==> config.mk <==
export PLATFORM = asap7
export DESIGN_NAME = ext_data_receiver
export DESIGN_NICKNAME = d
export VERILOG_FILES = /design/src/rtl/ext_com_pkg.sv /design/src/rtl/ext_uart_tx.sv /design/src/rtl/ext_data_receiver.sv
export SDC_FILE = /design/constraint.sdc
export NUM_CORES = 1
export LEC_CHECK = 0
export BUFFER_PORTS_ARGS = -buffer_cell BUFx4_ASAP7_75t_R
export CORE_AREA = 1.2 1.2 9.9 10.1
export CORNER = WC
export CTS_CLUSTER_SIZE = 40
export DETAILED_ROUTE_END_ITERATION = 8
export DIE_AREA = 0 0 11.1 11.3
export GPL_TIMING_DRIVEN = 0
export HOLD_SLACK_MARGIN = 8.0
export PLACE_DENSITY = 0.74
export SLEW_MARGIN = 20
export SYNTH_ARGS = -nofsm -noshare
export SYNTH_HDL_FRONTEND = slang
export SYNTH_SLANG_ARGS = --single-unit
==> constraint.sdc <==
# times in ps, capacitances in fF
create_clock -name clk -period 1060 [get_ports clk]
set_input_delay 106 -clock clk [delete_from_list [all_inputs] [get_ports clk]]
set_output_delay 106 -clock clk [all_outputs]
set_load 2 [all_outputs]
==> src/rtl/ext_com_pkg.sv <==
// Shared types and helpers for the external FPGA-to-FPGA UART link.
package ext_com_pkg;

  // Byte returned to the peer for every good frame.
  localparam logic [7:0] UART_ACK_DEF = 8'b11001100;

  // Receiver states. BREAK holds off after a low stop bit until the line idles.
  typedef enum logic [2:0] {
    RX_IDLE,
    RX_START,
    RX_DATA,
    RX_STOP,
    RX_BREAK
  } rx_state_t;

  // Serialiser states.
  typedef enum logic [1:0] {
    TX_IDLE,
    TX_START,
    TX_DATA,
    TX_STOP
  } tx_state_t;

  // Clock cycles per bit (integer division, 217 at 50 MHz / 230400 baud).
  function automatic int baud_cnt(input int clk_freq, input int baud);
    return clk_freq / baud;
  endfunction

endpackage

==> src/rtl/ext_uart_tx.sv <==
// Generic byte serialiser: start bit, WIDTH data bits LSB first, stop bit.
// Handshake: a byte is accepted when start is high while busy is low; busy stays
// high from the following cycle until the stop bit has been fully driven.
module ext_uart_tx
  import ext_com_pkg::*;
#(
  parameter int WIDTH    = 8,
  parameter int BAUD_CNT = 217
) (
  input  logic             clk,
  input  logic             rst,
  input  logic             start,
  input  logic [WIDTH-1:0] data,
  output logic             busy,
  output logic             tx,
  output tx_state_t        state
);

  localparam int CW = $clog2(BAUD_CNT + 1);
  localparam int IW = $clog2(WIDTH + 1);
  localparam logic [CW-1:0] BIT_LAST = CW'(BAUD_CNT - 1);
  localparam logic [IW-1:0] IDX_LAST = IW'(WIDTH - 1);

  tx_state_t        state_q;
  logic [CW-1:0]    cnt;
  logic [IW-1:0]    idx;
  logic [WIDTH-1:0] shreg;

  // Serialiser FSM; tx is registered so the line never glitches.
  always_ff @(posedge clk) begin
    if (rst) begin
      state_q <= TX_IDLE;
      cnt     <= '0;
      idx     <= '0;
      shreg   <= '0;
      tx      <= 1'b1;
    end else begin
      case (state_q)
        TX_IDLE: begin
          tx  <= 1'b1;
          cnt <= '0;
          if (start) begin
            state_q <= TX_START;
            tx      <= 1'b0;
            shreg   <= data;
          end
        end
        TX_START: begin
          if (cnt == BIT_LAST) begin
            state_q <= TX_DATA;
            cnt     <= '0;
            idx     <= '0;
            tx      <= shreg[0];
            shreg   <= shreg >> 1;
          end else begin
            cnt <= cnt + CW'(1);
          end
        end
        TX_DATA: begin
          if (cnt == BIT_LAST) begin
            cnt <= '0;
            if (idx == IDX_LAST) begin
              state_q <= TX_STOP;
              tx      <= 1'b1;
            end else begin
              idx   <= idx + IW'(1);
              tx    <= shreg[0];
              shreg <= shreg >> 1;
            end
          end else begin
            cnt <= cnt + CW'(1);
          end
        end
        TX_STOP: begin
          if (cnt == BIT_LAST) begin
            state_q <= TX_IDLE;
            cnt     <= '0;
          end else begin
            cnt <= cnt + CW'(1);
          end
        end
        default: begin
          state_q <= TX_IDLE;
          tx      <= 1'b1;
        end
      endcase
    end
  end

  assign busy  = (state_q != TX_IDLE);
  assign state = state_q;

endmodule

==> src/rtl/ext_data_receiver.sv <==
// Receiving end of the external UART link: deserialises frames from the peer,
// presents each good byte and answers it with the ACK byte on a separate tx wire.
// RX and TX run independently (full duplex); a single pending flag bridges them,
// so a good frame arriving while an ACK is still pending is covered by that ACK.
module ext_data_receiver
  import ext_com_pkg::*;
#(
  parameter int                    UART_WIDTH     = 8,
  parameter int                    CLK_FREQ       = 50_000_000,
  parameter int                    UART_BAUD_RATE = 230_400,
  parameter logic [UART_WIDTH-1:0] UART_ACK       = UART_ACK_DEF
) (
  input  logic                  clk,
  input  logic                  rst,
  input  logic                  rx,
  output logic                  tx,
  output logic [UART_WIDTH-1:0] data_out,
  output logic                  data_valid,
  output logic                  frame_err,
  output logic                  ack_busy
);

  localparam int BAUD = baud_cnt(CLK_FREQ, UART_BAUD_RATE);
  localparam int HALF = BAUD / 2;
  localparam int CW   = $clog2(BAUD + 1);
  localparam int IW   = $clog2(UART_WIDTH + 1);
  localparam logic [CW-1:0] BIT_LAST  = CW'(BAUD - 1);
  localparam logic [CW-1:0] HALF_LAST = CW'(HALF - 1);
  localparam logic [IW-1:0] IDX_LAST  = IW'(UART_WIDTH - 1);

  logic                  rx_meta;
  logic                  rx_sync;
  rx_state_t             rx_state;
  logic [CW-1:0]         cnt;
  logic [IW-1:0]         idx;
  logic [UART_WIDTH-1:0] shreg;
  logic                  stop_good;
  logic                  ack_pending;
  logic                  ack_start;
  logic                  tx_busy;
  tx_state_t             tx_state;

  // Two-flop synchroniser for the asynchronous line; resets to the idle level.
  always_ff @(posedge clk) begin
    if (rst) begin
      rx_meta <= 1'b1;
      rx_sync <= 1'b1;
    end else begin
      rx_meta <= rx;
      rx_sync <= rx_meta;
    end
  end

  // Stop bit sampled high: the frame is good.
  assign stop_good = (rx_state == RX_STOP) && (cnt == BIT_LAST) && rx_sync;

  // Receive FSM: mid-bit sampling, LSB first, registered pulse outputs.
  always_ff @(posedge clk) begin
    if (rst) begin
      rx_state   <= RX_IDLE;
      cnt        <= '0;
      idx        <= '0;
      shreg      <= '0;
      data_out   <= '0;
      data_valid <= 1'b0;
      frame_err  <= 1'b0;
    end else begin
      data_valid <= 1'b0;
      frame_err  <= 1'b0;
      case (rx_state)
        RX_IDLE: begin
          cnt <= '0;
          if (!rx_sync) rx_state <= RX_START;
        end
        RX_START: begin
          if (cnt == HALF_LAST) begin
            cnt      <= '0;
            idx      <= '0;
            // A start bit that is gone by mid-bit was a glitch.
            rx_state <= rx_sync ? RX_IDLE : RX_DATA;
          end else begin
            cnt <= cnt + CW'(1);
          end
        end
        RX_DATA: begin
          if (cnt == BIT_LAST) begin
            cnt   <= '0;
            shreg <= {rx_sync, shreg[UART_WIDTH-1:1]};
            if (idx == IDX_LAST) rx_state <= RX_STOP;
            else idx <= idx + IW'(1);
          end else begin
            cnt <= cnt + CW'(1);
          end
        end
        RX_STOP: begin
          if (cnt == BIT_LAST) begin
            cnt <= '0;
            if (rx_sync) begin
              data_out   <= shreg;
              data_valid <= 1'b1;
              rx_state   <= RX_IDLE;
            end else begin
              frame_err <= 1'b1;
              rx_state  <= RX_BREAK;
            end
          end else begin
            cnt <= cnt + CW'(1);
          end
        end
        RX_BREAK: begin
          cnt <= '0;
          if (rx_sync) rx_state <= RX_IDLE;
        end
        default: rx_state <= RX_IDLE;
      endcase
    end
  end

  // A pending ACK is launched as soon as the serialiser is free.
  assign ack_start = ack_pending && !tx_busy;

  // One-deep ACK request; a new good frame wins over a same-cycle launch.
  always_ff @(posedge clk) begin
    if (rst) ack_pending <= 1'b0;
    else     ack_pending <= (ack_pending && !ack_start) || stop_good;
  end

  ext_uart_tx #(
    .WIDTH    (UART_WIDTH),
    .BAUD_CNT (BAUD)
  ) u_ack_tx (
    .clk   (clk),
    .rst   (rst),
    .start (ack_start),
    .data  (UART_ACK),
    .busy  (tx_busy),
    .tx    (tx),
    .state (tx_state)
  );

  assign ack_busy = ack_pending || tx_busy;

endmodule

; ---- Word-level counts from Yosys, hierarchy flattened
; Cells that the tools add are included.
[totals]
input_bits = 3
output_inout_bits = 12
reg_bits = 59
[op_classes]
add_sub_neg = 4
eq_ne = 25
reduce_logical = 27
n_mux = 40
bitwise = 2
[ops]
columns = op, n
row1 = 8-bit two-way mux, 7
row2 = 8-bit case mux with 3 select lines, 2
row3 = 4-bit two-way mux, 6
row4 = 3-bit two-way mux, 7
row5 = "8-bit by 1-bit adder with 8-bit output, second input constant", 2
row6 = "8-bit equality test, second input constant", 2
row7 = "2-bit != test, second input constant", 8
row8 = 4-bit case mux with 2 select lines, 2
row9 = 8-bit case mux with 2 select lines, 1
row10 = 3-bit case mux with 5 select lines, 1
row11 = 2-bit two-way mux, 6
row12 = "2-bit by 1-bit != test with 1-bit output, second input constant", 5
row13 = 5-bit AND reduction, 2
row14 = "4-bit by 1-bit adder with 4-bit output, second input constant", 2
row15 = "4-bit by 3-bit equality test with 1-bit output, second input constant", 2
row16 = "8-bit by 7-bit equality test with 1-bit output, second input constant", 1
row17 = 2-bit case mux with 4 select lines, 1
row18 = 4-bit AND reduction, 2
row19 = "3-bit by 2-bit equality test with 1-bit output, second input constant", 2
row20 = 1-bit two-way mux, 6
row21 = 3-bit AND reduction, 2
row22 = 6-bit AND reduction, 1
row23 = 2-bit nonzero test, 3
row24 = 3-bit nonzero test, 2
row25 = 14 further kinds, 23

; ---- Logic depth before layout (Yosys ltp)
; Gate-level depths: netlist (run 1).
[depth]
depth_word = 6
depth_mapped = 9
mapped_depth_nobuf = 6

; ---- Hierarchy
; Synthesis (run 1) repeated with hierarchy kept, for this count alone.
[hier_totals]
hier_cells = 358
hier_area_um2 = 45.562
[by_module_without_submodules]
columns = mod, area_each_um2, cells_each, n_inst
row1 = ext_data_receiver, 26.711, 214, 1
row2 = ext_uart_tx, 18.852, 144, 1

; ---- Worst setup path before layout (run 1)
; No wires, ideal clock.
[synth_path]
path_type = reg-to-reg
startpoint = register rx_state[1]
endpoint = register idx[1]
arrival_time_ps = 405.9
path_slack_ps = 625.7
setup_ps = 28.3
path_buffers = 2
stages_incl_launch_ff = 9
period_less_slack_ps = 434.3
path_cell_list = DFFHQNx1 -> INVx1 -> AND3x1 -> BUFx2 -> AO21x1 -> OA211x2 -> BUFx3 -> AND4x1 -> OA21x2
[synth_between]
elab_chain_cells = 3
word_cells_on_any_way = 8
cone_classes = eq/ne: 5 / mux: 1 / reduce/logical: 2
[synth_rtl]
columns = item, line_no
row1 = "start, declared", ext_data_receiver.sv:33  ; rx_state_t rx_state;
row2 = "start signal, assigned", ext_data_receiver.sv:80  ; rx_state <= rx_sync ? RX_IDLE : RX_DATA;
row3 = 3-bit by 2-bit equality test with 1-bit output / 3-bit by 1-bit equality test with 1-bit output (equally long branches), ext_data_receiver.sv:70  ; case (rx_state)
row4 = 2-bit != test (no line) / 2-bit nonzero test (equally long branches), n/a
row5 = 4-bit AND reduction (no line), n/a
row6 = "end signal, assigned", ext_data_receiver.sv:90  ; else idx <= idx + IW'(1);
row7 = "end, declared", ext_data_receiver.sv:35  ; logic [IW-1:0] idx;
; Parallel ways exist; a longest one is shown, timed or not.
; A chain may end at the register's enable or synchronous reset.

; ---- Worst setup path in the final report (run 1)
; Ends and elaborated chain as after synthesis.

==> flow_summary.ini, run 1 <==
[outcome]
status = finished clean

[sta]
setup_viol = 0
max_freq_mhz = 2130
period_needed_ps = 469
rsz0062_at_grt = false
period_share_pct = 44.3
fin_tns_setup_ps = 0
hold_viol = 0
hold_slack_ps = 54.7
worst_pin_slew_ps = 109
relSlewSlack_pct = 65.9
fin_skew_ps = 9.45
final_max_slew_viol_count = 0

[clock_tree]
cts_resized = 0
ctsRootBufferMaster = BUFx2
cts_tree = done
cts.clk_slew.worst_paths_ps = 47
cts_hold_buf = 0
cts.sinks = 59
htreeDepth = 3
cts_setup_buffers = 0
cts_buffers = 9
clockBufferDepth = 2
clock_latency_ps = 93

[setup_path]
path_cells = INVx1, AND3x1, BUFx2, AO21x1, OA211x2, BUFx3, AND4x1, OA21x2
r2r_start = rx_state[1]
slowest_delay_ps = 112
cpLargestDelayFamily = buffers and inverters
path_class = flop to flop
path_buf_inv = 3
required_ps = 1131
crit_arrival_ps = 540
endpoint_kind = flop
startpoint = rx_state[1]
critPathLaunchType = flop
crit_fanout = 9
cp_slowest_cell = DFFHQNx1

[yosys]
synth_area_per_cell_um2 = 0.132
synth_cells = 311
synth_comb_area_leader = simple AND/OR/NAND/NOR gates
async_flop_share_pct = 0
ys_warn_count = 1
synth_xor_area_share_pct = 3.51
mappedNetlistNets = 314
yosys.area_share.simple_pct = 26.9
yosysMostFrequentCell = DFFHQNx1
synth_cell_types = 32
synth_fa_ha_area_share_pct = 0.319
ys_ff_latch = 59
synthTopCellsByArea = DFFHQNx1 42%, NAND2x1 7.5%, OA211x2 6.2%
yosysSeqAreaShare_pct = 41.9
synth_compound_area_share_pct = 17.1
yosys-top-cells-count = 59 x DFFHQNx1, 35 x NAND2x1, 32 x INVx1, 24 x AND3x1, 24 x BUFx2
netlist.area_leader.share_pct = 41.9
synth.largest_area_cell = DFFHQNx1
syn-cell-area_um2 = 41.1
synth_flop_cell = DFFHQNx1

[final_layout]
instances_no_fill = 405
antenna_cells = 0
final_area_um2 = 46.6
drive_gt1_share_pct = 36.4
area_growth_syn_to_layout_pct = 13.5
nNetsFinal = 339
final_core_util_pct = 62.4

[global_routing]
grt_usage_pct = 6.18
grt_overflow = 0
grt_max_degree = 11
grt_pass1_vias = 2400
grt_first_pass_wirelength_mm = 1.01

[detailed_routing]
postRouteAntennaNets = 0
dr.pass1.iters = 3
vias = 2585
vias_per_cell = 6.38
wirelength_um = 586
wl_m2_um = 261
wl_per_cell_um = 1.45
m3_length_um = 272
wl_m4_um = 36
highest_layer = M5
route.detailed.drc = 0
drt_iter0_drc = 50

[place]
hpwl_um = 423
globalplace.congestion = 0.534
dpl_cell_area_um2 = 44.4
place_inst = 389
portBuffers = 14

[power_and_ir_drop]
p_leak_nw = 668
power_density_mw_per_mm2 = 2800
ir_drop_mv = 0.968

[floorplanning]
die_w_um = 11.1
core-area_um2 = 74.6
io_pins = 15
initial_core_util_pct = 55.0
die_area_um2 = 125
rows = 32
die_h_um = 11.3

[min_path]
holdCritPathClass = primary input to flop
min_from = rx

[run]
maxCapViolCount = 0
[where the power goes]
part	switching, mW	internal (mW)	total, mW
logic	0.0128	0.0118	0.0251
clock network	0.0190	0.0309	0.0500
registers	0.00148	0.0540	0.0556
[worst reg2reg max path: stages (launching register included)]
cell and delay (ps):
DFFHQNx1 112, INVx1 45, AND3x1 42, BUFx2 50
AO21x1 44, OA211x2 42, BUFx3 36, AND4x1 48
OA21x2 32
[placed cells by master, fill, tap and decap left out, types with 6 or more instances in the layout]
| master | instances |
|---|---|
| OA21x2 | 7 |
| XOR2x2 | 6 |
| OA211x2 | 22 |
| DFFHQNx1 | 59 |
| NAND2x1 | 35 |
| BUFx4 | 14 |
| OR2x2 | 10 |
| INVx1 | 32 |
| AOI211x1 | 8 |
| NOR2x1 | 9 |
| OR4x1 | 9 |
| OR3x1 | 14 |
| BUFx2 | 34 |
| AND2x2 | 12 |
| AND3x1 | 24 |
| AO21x1 | 6 |
[state kept, by name, indices dropped and copies added (netlist names)]
register / flops
idx: 4
u_ack_tx.tx: 1
data_out: 8
data_valid: 1
u_ack_tx.shreg: 8
rx_state: 3
rx_meta: 1
ack_pending: 1
cnt: 8
frame_err: 1
u_ack_tx.state: 2
u_ack_tx.idx: 4
shreg: 8
u_ack_tx.cnt: 8
rx_sync: 1
[layout make-up]
type / count / area, um2
clock buffers: 16 / 2.25
flip-flops and latches: 59 / 17.2
well taps: 64 / 1.87
inverters: 32 / 1.40
plain buffers: 32 / 2.80
fillers: 408 / 28.0
multi-input cells: 188 / 19.7
repair buffers: 14 / 1.43
[final timing paths]
check | to | slack [ps] | cells after the start
max | idx[1] | 591 | 8
min reg2reg | rx_sync | 68 | 1
min | rx_meta | 55 | 2
max reg2reg | idx[1] | 591 | 8
[per-stage QoR]
| step | total power, mW | setup slack [ps] |
|---|---|---|
| after floorplan | 0.0800 | 626 |
| after global placement | 0.0823 | 605 |
| after detailed placement | 0.0826 | 603 |
| after CTS | 0.131 | 595 |
| after global routing | 0.134 | 584 |
| final | 0.131 | 591 |
[kinds of logic after synthesis]
family,Yosys count
AO/OA/AOI/OAI,57
AND/OR/NAND/NOR,121
flip-flops,59
XOR/XNOR,9
buffers and inverters,64
adder cells (fa/ha/maj),1
[metal layers]
metal | vias up | GRT usage (%)
M7 | - | 0
M4 | 16 | 1.83
M5 | 0 | 2.37
M3 | 83 | 11.9
M6 | 0 | 0
M2 | 1401 | 14.0
M1 | 1085 | -
Power figures use the tool's default switching activity.
==> run 2, diff against run 1 <==
--- a/config.mk
+++ b/config.mk
@@ -6,14 +6,14 @@
 export NUM_CORES = 1
 export LEC_CHECK = 0
 export BUFFER_PORTS_ARGS = -buffer_cell BUFx4_ASAP7_75t_R
-export CORE_AREA = 1.2 1.2 9.9 10.1
+export CORE_AREA = 1.2 1.2 10 10.2
 export CORNER = WC
 export CTS_CLUSTER_SIZE = 40
 export DETAILED_ROUTE_END_ITERATION = 8
-export DIE_AREA = 0 0 11.1 11.3
+export DIE_AREA = 0 0 11.2 11.4
 export GPL_TIMING_DRIVEN = 0
 export HOLD_SLACK_MARGIN = 8.0
-export PLACE_DENSITY = 0.74
+export PLACE_DENSITY = 0.75
 export SLEW_MARGIN = 20
 export SYNTH_ARGS = -nofsm -noshare
 export SYNTH_HDL_FRONTEND = slang
==> constraint.sdc (replaced) <==
# times in ps, capacitances in fF
create_clock -name clk -period 427 [get_ports clk]
set_input_delay 42.7 -clock clk [delete_from_list [all_inputs] [get_ports clk]]
set_output_delay 42.7 -clock clk [all_outputs]
set_load 2 [all_outputs]
==> flow_summary.ini, run 2 (synthesized netlist as in run 1, its figures left out) <==
[floorplanning]
io_pins = 15
die_w_um = 11.2
die_area_um2 = 128
initial_core_util_pct = 54.3
die_h_um = 11.4
core-area_um2 = 75.6
rows = 32

[power_and_ir_drop]
clockPowerShare_pct = 28.2
p_leak_nw = 687
ir_drop_mv = 1.72
power.switching_mw = 0.0787
netSwitchingFraction_pct = 28.2
p_int_mw = 0.199
sequentialPowerShare_pct = 49.1
power_density_mw_per_mm2 = 5930
combPwrFrac_pct = 22.7

[global_routing]
grt_max_degree = 11
grt_first_pass_wirelength_mm = 1.05
grt_overflow = 0
grt_pass1_vias = 2450
grt_usage_pct = 6.16

[clock_tree]
clockBufferDepth = 2
cts_tree = done
cts.clk_slew.worst_paths_ps = 45
htreeDepth = 3
cts_buffers = 9
cts.sinks = 59
ctsRootBufferMaster = BUFx2
clock_latency_ps = 91

[detailed_routing]
dr.pass1.iters = 4
route.detailed.drc = 0
vias = 2598
drt_iter0_drc = 67
vias_per_cell = 6.28
wirelength_um = 611
wl_per_cell_um = 1.48
postRouteAntennaNets = 0

[place]
place_ws_ps = -21.7
portBuffers = 14
place_inst = 389
globalplace.congestion = 0.524
hpwl_um = 420

[sta]
period_share_pct = 97.7
hold_slack_ps = 19.7
period_needed_ps = 417
setup_viol = 0
fin_tns_setup_ps = 0
worst_pin_slew_ps = 107
relSlewSlack_pct = 66.4
max_freq_mhz = 2400
hold_viol = 0
setup_slack_ps = 9.87
final_max_slew_viol_count = 0
fin_skew_ps = 7.65

[final_layout]
instances_no_fill = 414
layout_common_cells = 59 x DFFHQNx1, 38 x BUFx2, 33 x NAND2x1
area_growth_syn_to_layout_pct = 14.3
nNetsFinal = 349
layout_commonest_cell = DFFHQNx1
num-fill-cells = 392
antenna_cells = 0
drive_gt1_share_pct = 39.4

[setup_path]
critPathLaunchType = flop
required_ps = 523
r2r_start = cnt[0]
crit_fanout = 5
endpoint_kind = flop
crit_arrival_ps = 513
path_class = flop to flop
startpoint = cnt[0]

[outcome]
status = finished clean

[min_path]
min_from = rx
holdCritPathClass = primary input to flop

[run]
maxCapViolCount = 0
==> run 2: cell count changes in the layout (fill, tap and decap cells not counted), moves of 2 or more <==
cell	change
BUFx6f	+5
BUFx24	-2
NAND2x2	+2
AND3x1	-2
BUFx2	+4
BUFx3	+2
AND3x2	+2
NAND2x1	-2
==> run 2: per-layer routing <==
metal  wire, um  vias up  track usage [%]
M7            0        -                0
M6            0        0                0
M5           13        0             2.02
M4           30       14             2.11
M3          291       62             11.4
M2          276     1418             14.6
M1            -     1104                -
==> run 2: worst max-delay path, cell delays in order (launching register included) <==
cell and delay [ps]:
DFFHQNx1 106, OR2x2 51, OR5x1 82, NAND2x1 25, OA211x2 58, NAND2x1 17
OA211x2 53, BUFx3 28
==> run 2: power groups by stage <==
stage               Sequential (mW)  Combinational [mW]  Clock, mW
floorplan                     0.143              0.0550          0
global placement              0.144              0.0598          0
detailed placement            0.144              0.0601          0
CTS                           0.137              0.0605     0.0798
global route                  0.137              0.0658     0.0838
finish                        0.137              0.0632     0.0786
==> run 2: area by class of cell <==
class	instances	area (um2)	share of cell area, %
multi-input cells	188	19.8	42.2
flip-flops and latches	59	17.2	36.6
repair buffers	35	3.44	7.33
plain buffers	21	1.91	4.07
well taps	64	1.87	3.97
inverters	32	1.41	3.01
clock buffers	14	1.24	2.64
clock inverters	1	0.0729	0.155
==> run 2: final timing paths <==
check	end	slack [ps]	cells past startpoint
setup / recovery	rx_state[1]	10	7
hold / removal	rx_meta	20	3
setup reg to reg	rx_state[1]	10	7
hold reg to reg	rx_sync	61	1
==> run 2: timing repair <==
item | 4_1_cts | 5_1_grt
gates cloned | 1 | 0
hold buffers | 2 | 0
setup buffers | 13 | 6
setup endpoints to repair | 22 | 25
pin swaps | 6 | 5
hold endpoints to repair | 3 | 0
resized for setup | 6 | 6
==> run 2: through the flow <==
step / util (%) / instance area, um2 / power, mW
after floorplan: - / 41.1 / 0.198
after detailed placement: 58.7 / 44.4 / 0.204
after global placement: 58.7 / 44.4 / 0.203
after CTS: 61.6 / 46.6 / 0.277
final: 62.1 / 47.0 / 0.279
after global routing: 62.1 / 47.0 / 0.287
==> run 3, diff against run 2 <==
--- a/config.mk
+++ b/config.mk
@@ -6,15 +6,17 @@
 export NUM_CORES = 1
 export LEC_CHECK = 0
 export BUFFER_PORTS_ARGS = -buffer_cell BUFx4_ASAP7_75t_R
-export CORE_AREA = 1.2 1.2 10 10.2
+export CORE_AREA = 1.2 1.2 10.5 10.7
 export CORNER = WC
 export CTS_CLUSTER_SIZE = 40
 export DETAILED_ROUTE_END_ITERATION = 8
-export DIE_AREA = 0 0 11.2 11.4
+export DIE_AREA = 0 0 11.7 11.9
 export GPL_TIMING_DRIVEN = 0
 export HOLD_SLACK_MARGIN = 8.0
-export PLACE_DENSITY = 0.75
+export PLACE_DENSITY = 0.74
 export SLEW_MARGIN = 20
 export SYNTH_ARGS = -nofsm -noshare
 export SYNTH_HDL_FRONTEND = slang
+export SYNTH_HIERARCHICAL = 1
+export SYNTH_MINIMUM_KEEP_SIZE = 0
 export SYNTH_SLANG_ARGS = --single-unit
==> flow_summary.ini, run 3 <==
[setup_path]
critPathLaunchType = flop
crit_arrival_ps = 490
required_ps = 498
crit_fanout = 10
path_class = flop to flop
endpoint_kind = flop

[global_routing]
grt_pass1_vias = 2892
grt_overflow = 0
grt_max_degree = 11
grt_first_pass_wirelength_mm = 1.24
grt_usage_pct = 6.73

[final_layout]
area_growth_syn_to_layout_pct = 16.7
nNetsFinal = 421
instances_no_fill = 489
final_area_um2 = 53.2
num-fill-cells = 438
layout_commonest_cell = BUFx2
drive_gt1_share_pct = 41.1
antenna_cells = 0
layout_common_cells = 60 x BUFx2, 59 x DFFHQNx1, 45 x INVx1
final_core_util_pct = 62.7

[yosys]
yosysMostFrequentCell = DFFHQNx1
synthTopCellsByArea = DFFHQNx1 38%, OA211x2 7.2%, AO21x1 4.6%
async_flop_share_pct = 0
netlist.area_leader.share_pct = 37.8
synth_area_per_cell_um2 = 0.127
synth_cells = 358
synth_flop_cell = DFFHQNx1
yosysSeqAreaShare_pct = 37.8
yosys-top-cells-count = 59 x DFFHQNx1, 46 x INVx1, 28 x OA211x2, 26 x BUFx2, 24 x AO21x1
ys_ff_latch = 59
synth.largest_area_cell = DFFHQNx1
syn-cell-area_um2 = 45.6
ys_warn_count = 33
synth_cell_types = 42

[clock_tree]
ctsRootBufferMaster = BUFx2
htreeDepth = 3
cts_tree = done
cts_buffers = 9
cts.sinks = 59
clock_latency_ps = 92
clockBufferDepth = 2
cts.clk_slew.worst_paths_ps = 48

[power_and_ir_drop]
combPwrFrac_pct = 21.6
netSwitchingFraction_pct = 26.8
clockPowerShare_pct = 31.2
p_int_mw = 0.211
ir_drop_mv = 1.70
sequentialPowerShare_pct = 47.2
total_power_mw = 0.289
power.switching_mw = 0.0774
power_density_mw_per_mm2 = 5430
p_leak_nw = 754

[detailed_routing]
m3_length_um = 362
wl_per_cell_um = 1.51
vias_per_cell = 6.47
vias = 3164
drt_iter0_drc = 107
dr.pass1.iters = 2
wirelength_um = 739
route.detailed.drc = 0
wl_m2_um = 322
postRouteAntennaNets = 0
wl_m4_um = 41

[place]
place_inst = 446
place_ws_ps = -15.8
hpwl_um = 502
dpl_cell_area_um2 = 49.2
globalplace.congestion = 0.534
portBuffers = 14

[floorplanning]
die_w_um = 11.7
rows = 34
core-area_um2 = 84.8
initial_core_util_pct = 53.7
die_h_um = 11.9
die_area_um2 = 139
io_pins = 15

[sta]
fin_tns_setup_ps = 0
setup_slack_ps = 7.84
fin_skew_ps = 10.1
worst_pin_slew_ps = 123
final_max_slew_viol_count = 0
max_freq_mhz = 2390
period_share_pct = 98.2
setup_viol = 0
relSlewSlack_pct = 61.7
period_needed_ps = 419
hold_slack_ps = 18.7
hold_viol = 0

[outcome]
status = finished clean

[min_path]
holdCritPathClass = primary input to flop

[run]
maxCapViolCount = 0
-- run 3: cell count changes in the layout (fill, tap and decap cells not counted), moves of 3 or more --
cell / before / now
NAND2x1: 33 / 21
INVx1: 31 / 45
AO21x1: 6 / 24
BUFx6f: 8 / 5
NOR2x1: 9 / 18
TIEHIx1: 0 / 4
OA211x2: 22 / 28
AND5x1: 0 / 4
AND3x1: 22 / 17
OA21x2: 7 / 10
BUFx2: 38 / 60
TIELOx1: 0 / 4
-- run 3: worst paths after layout --
path | from | to | slack, ps | cells past startpoint
max | u_ack_tx/idx[1] | u_ack_tx/idx[2] | 8 | 6
min | rx | rx_meta | 19 | 3
max reg2reg | u_ack_tx/idx[1] | u_ack_tx/idx[2] | 8 | 6
min reg2reg | rx_meta | rx_sync | 70 | 1
-- run 3: worst max-delay path: stages, from the launching register on --
cell and delay (ps):
DFFHQNx1 103, OR3x1 60, OR4x2 85, NAND3x2 38, BUFx6f 39, OA31x2 41
OA21x2 30
-- run 3: power by group through the flow --
| stage | clock network [mW] | registers [mW] | logic [mW] |
|---|---|---|---|
| 3_3_place_gp | 0 | 0.143 | 0.0478 |
| 3_5_place_dp | 0 | 0.143 | 0.0479 |
| 4_1_cts | 0.0908 | 0.136 | 0.0538 |
| 5_1_grt | 0.0962 | 0.136 | 0.0654 |
| 2_1_floorplan | 0 | 0.142 | 0.0432 |
| 6_report | 0.0902 | 0.136 | 0.0623 |
-- run 3: cell families after synthesis --
logic type | count (synthesis) | synth area share (%)
compound gates | 89 | 23.2
xor+xnor | 6 | 2.11
buf+inv | 82 | 11.6
flops | 59 | 37.8
other cells | 2 | 0.192
simple gates | 120 | 25.2
-- run 3: final cells by class --
type,count,area [um2],share of cell area [%]
well taps,68,1.98,3.73
tie cells,8,0.350,0.658
plain buffers,33,2.95,5.54
inverters,48,2.16,4.06
clock buffers,14,1.50,2.82
repair buffers,44,3.72,6.99
multi-input cells,215,23.3,43.9
flip-flops and latches,59,17.2,32.3
-- run 3: what timing repair did --
action,CTS,global route
setup buffers,3,25
endpoints found under the setup margin,22,25
gates resized for setup,5,4
gates cloned,0,0
pin swaps,2,4
endpoints found under the hold margin,2,0
hold buffers,2,0
-- run 3: routing by layer --
metal | share of wire, % | GRT usage, %
M7 | 0 | 0
M6 | 0 | 0
M5 | 1.8 | 2.21
M4 | 5.5 | 1.81
M3 | 49 | 13.2
M2 | 44 | 15.5
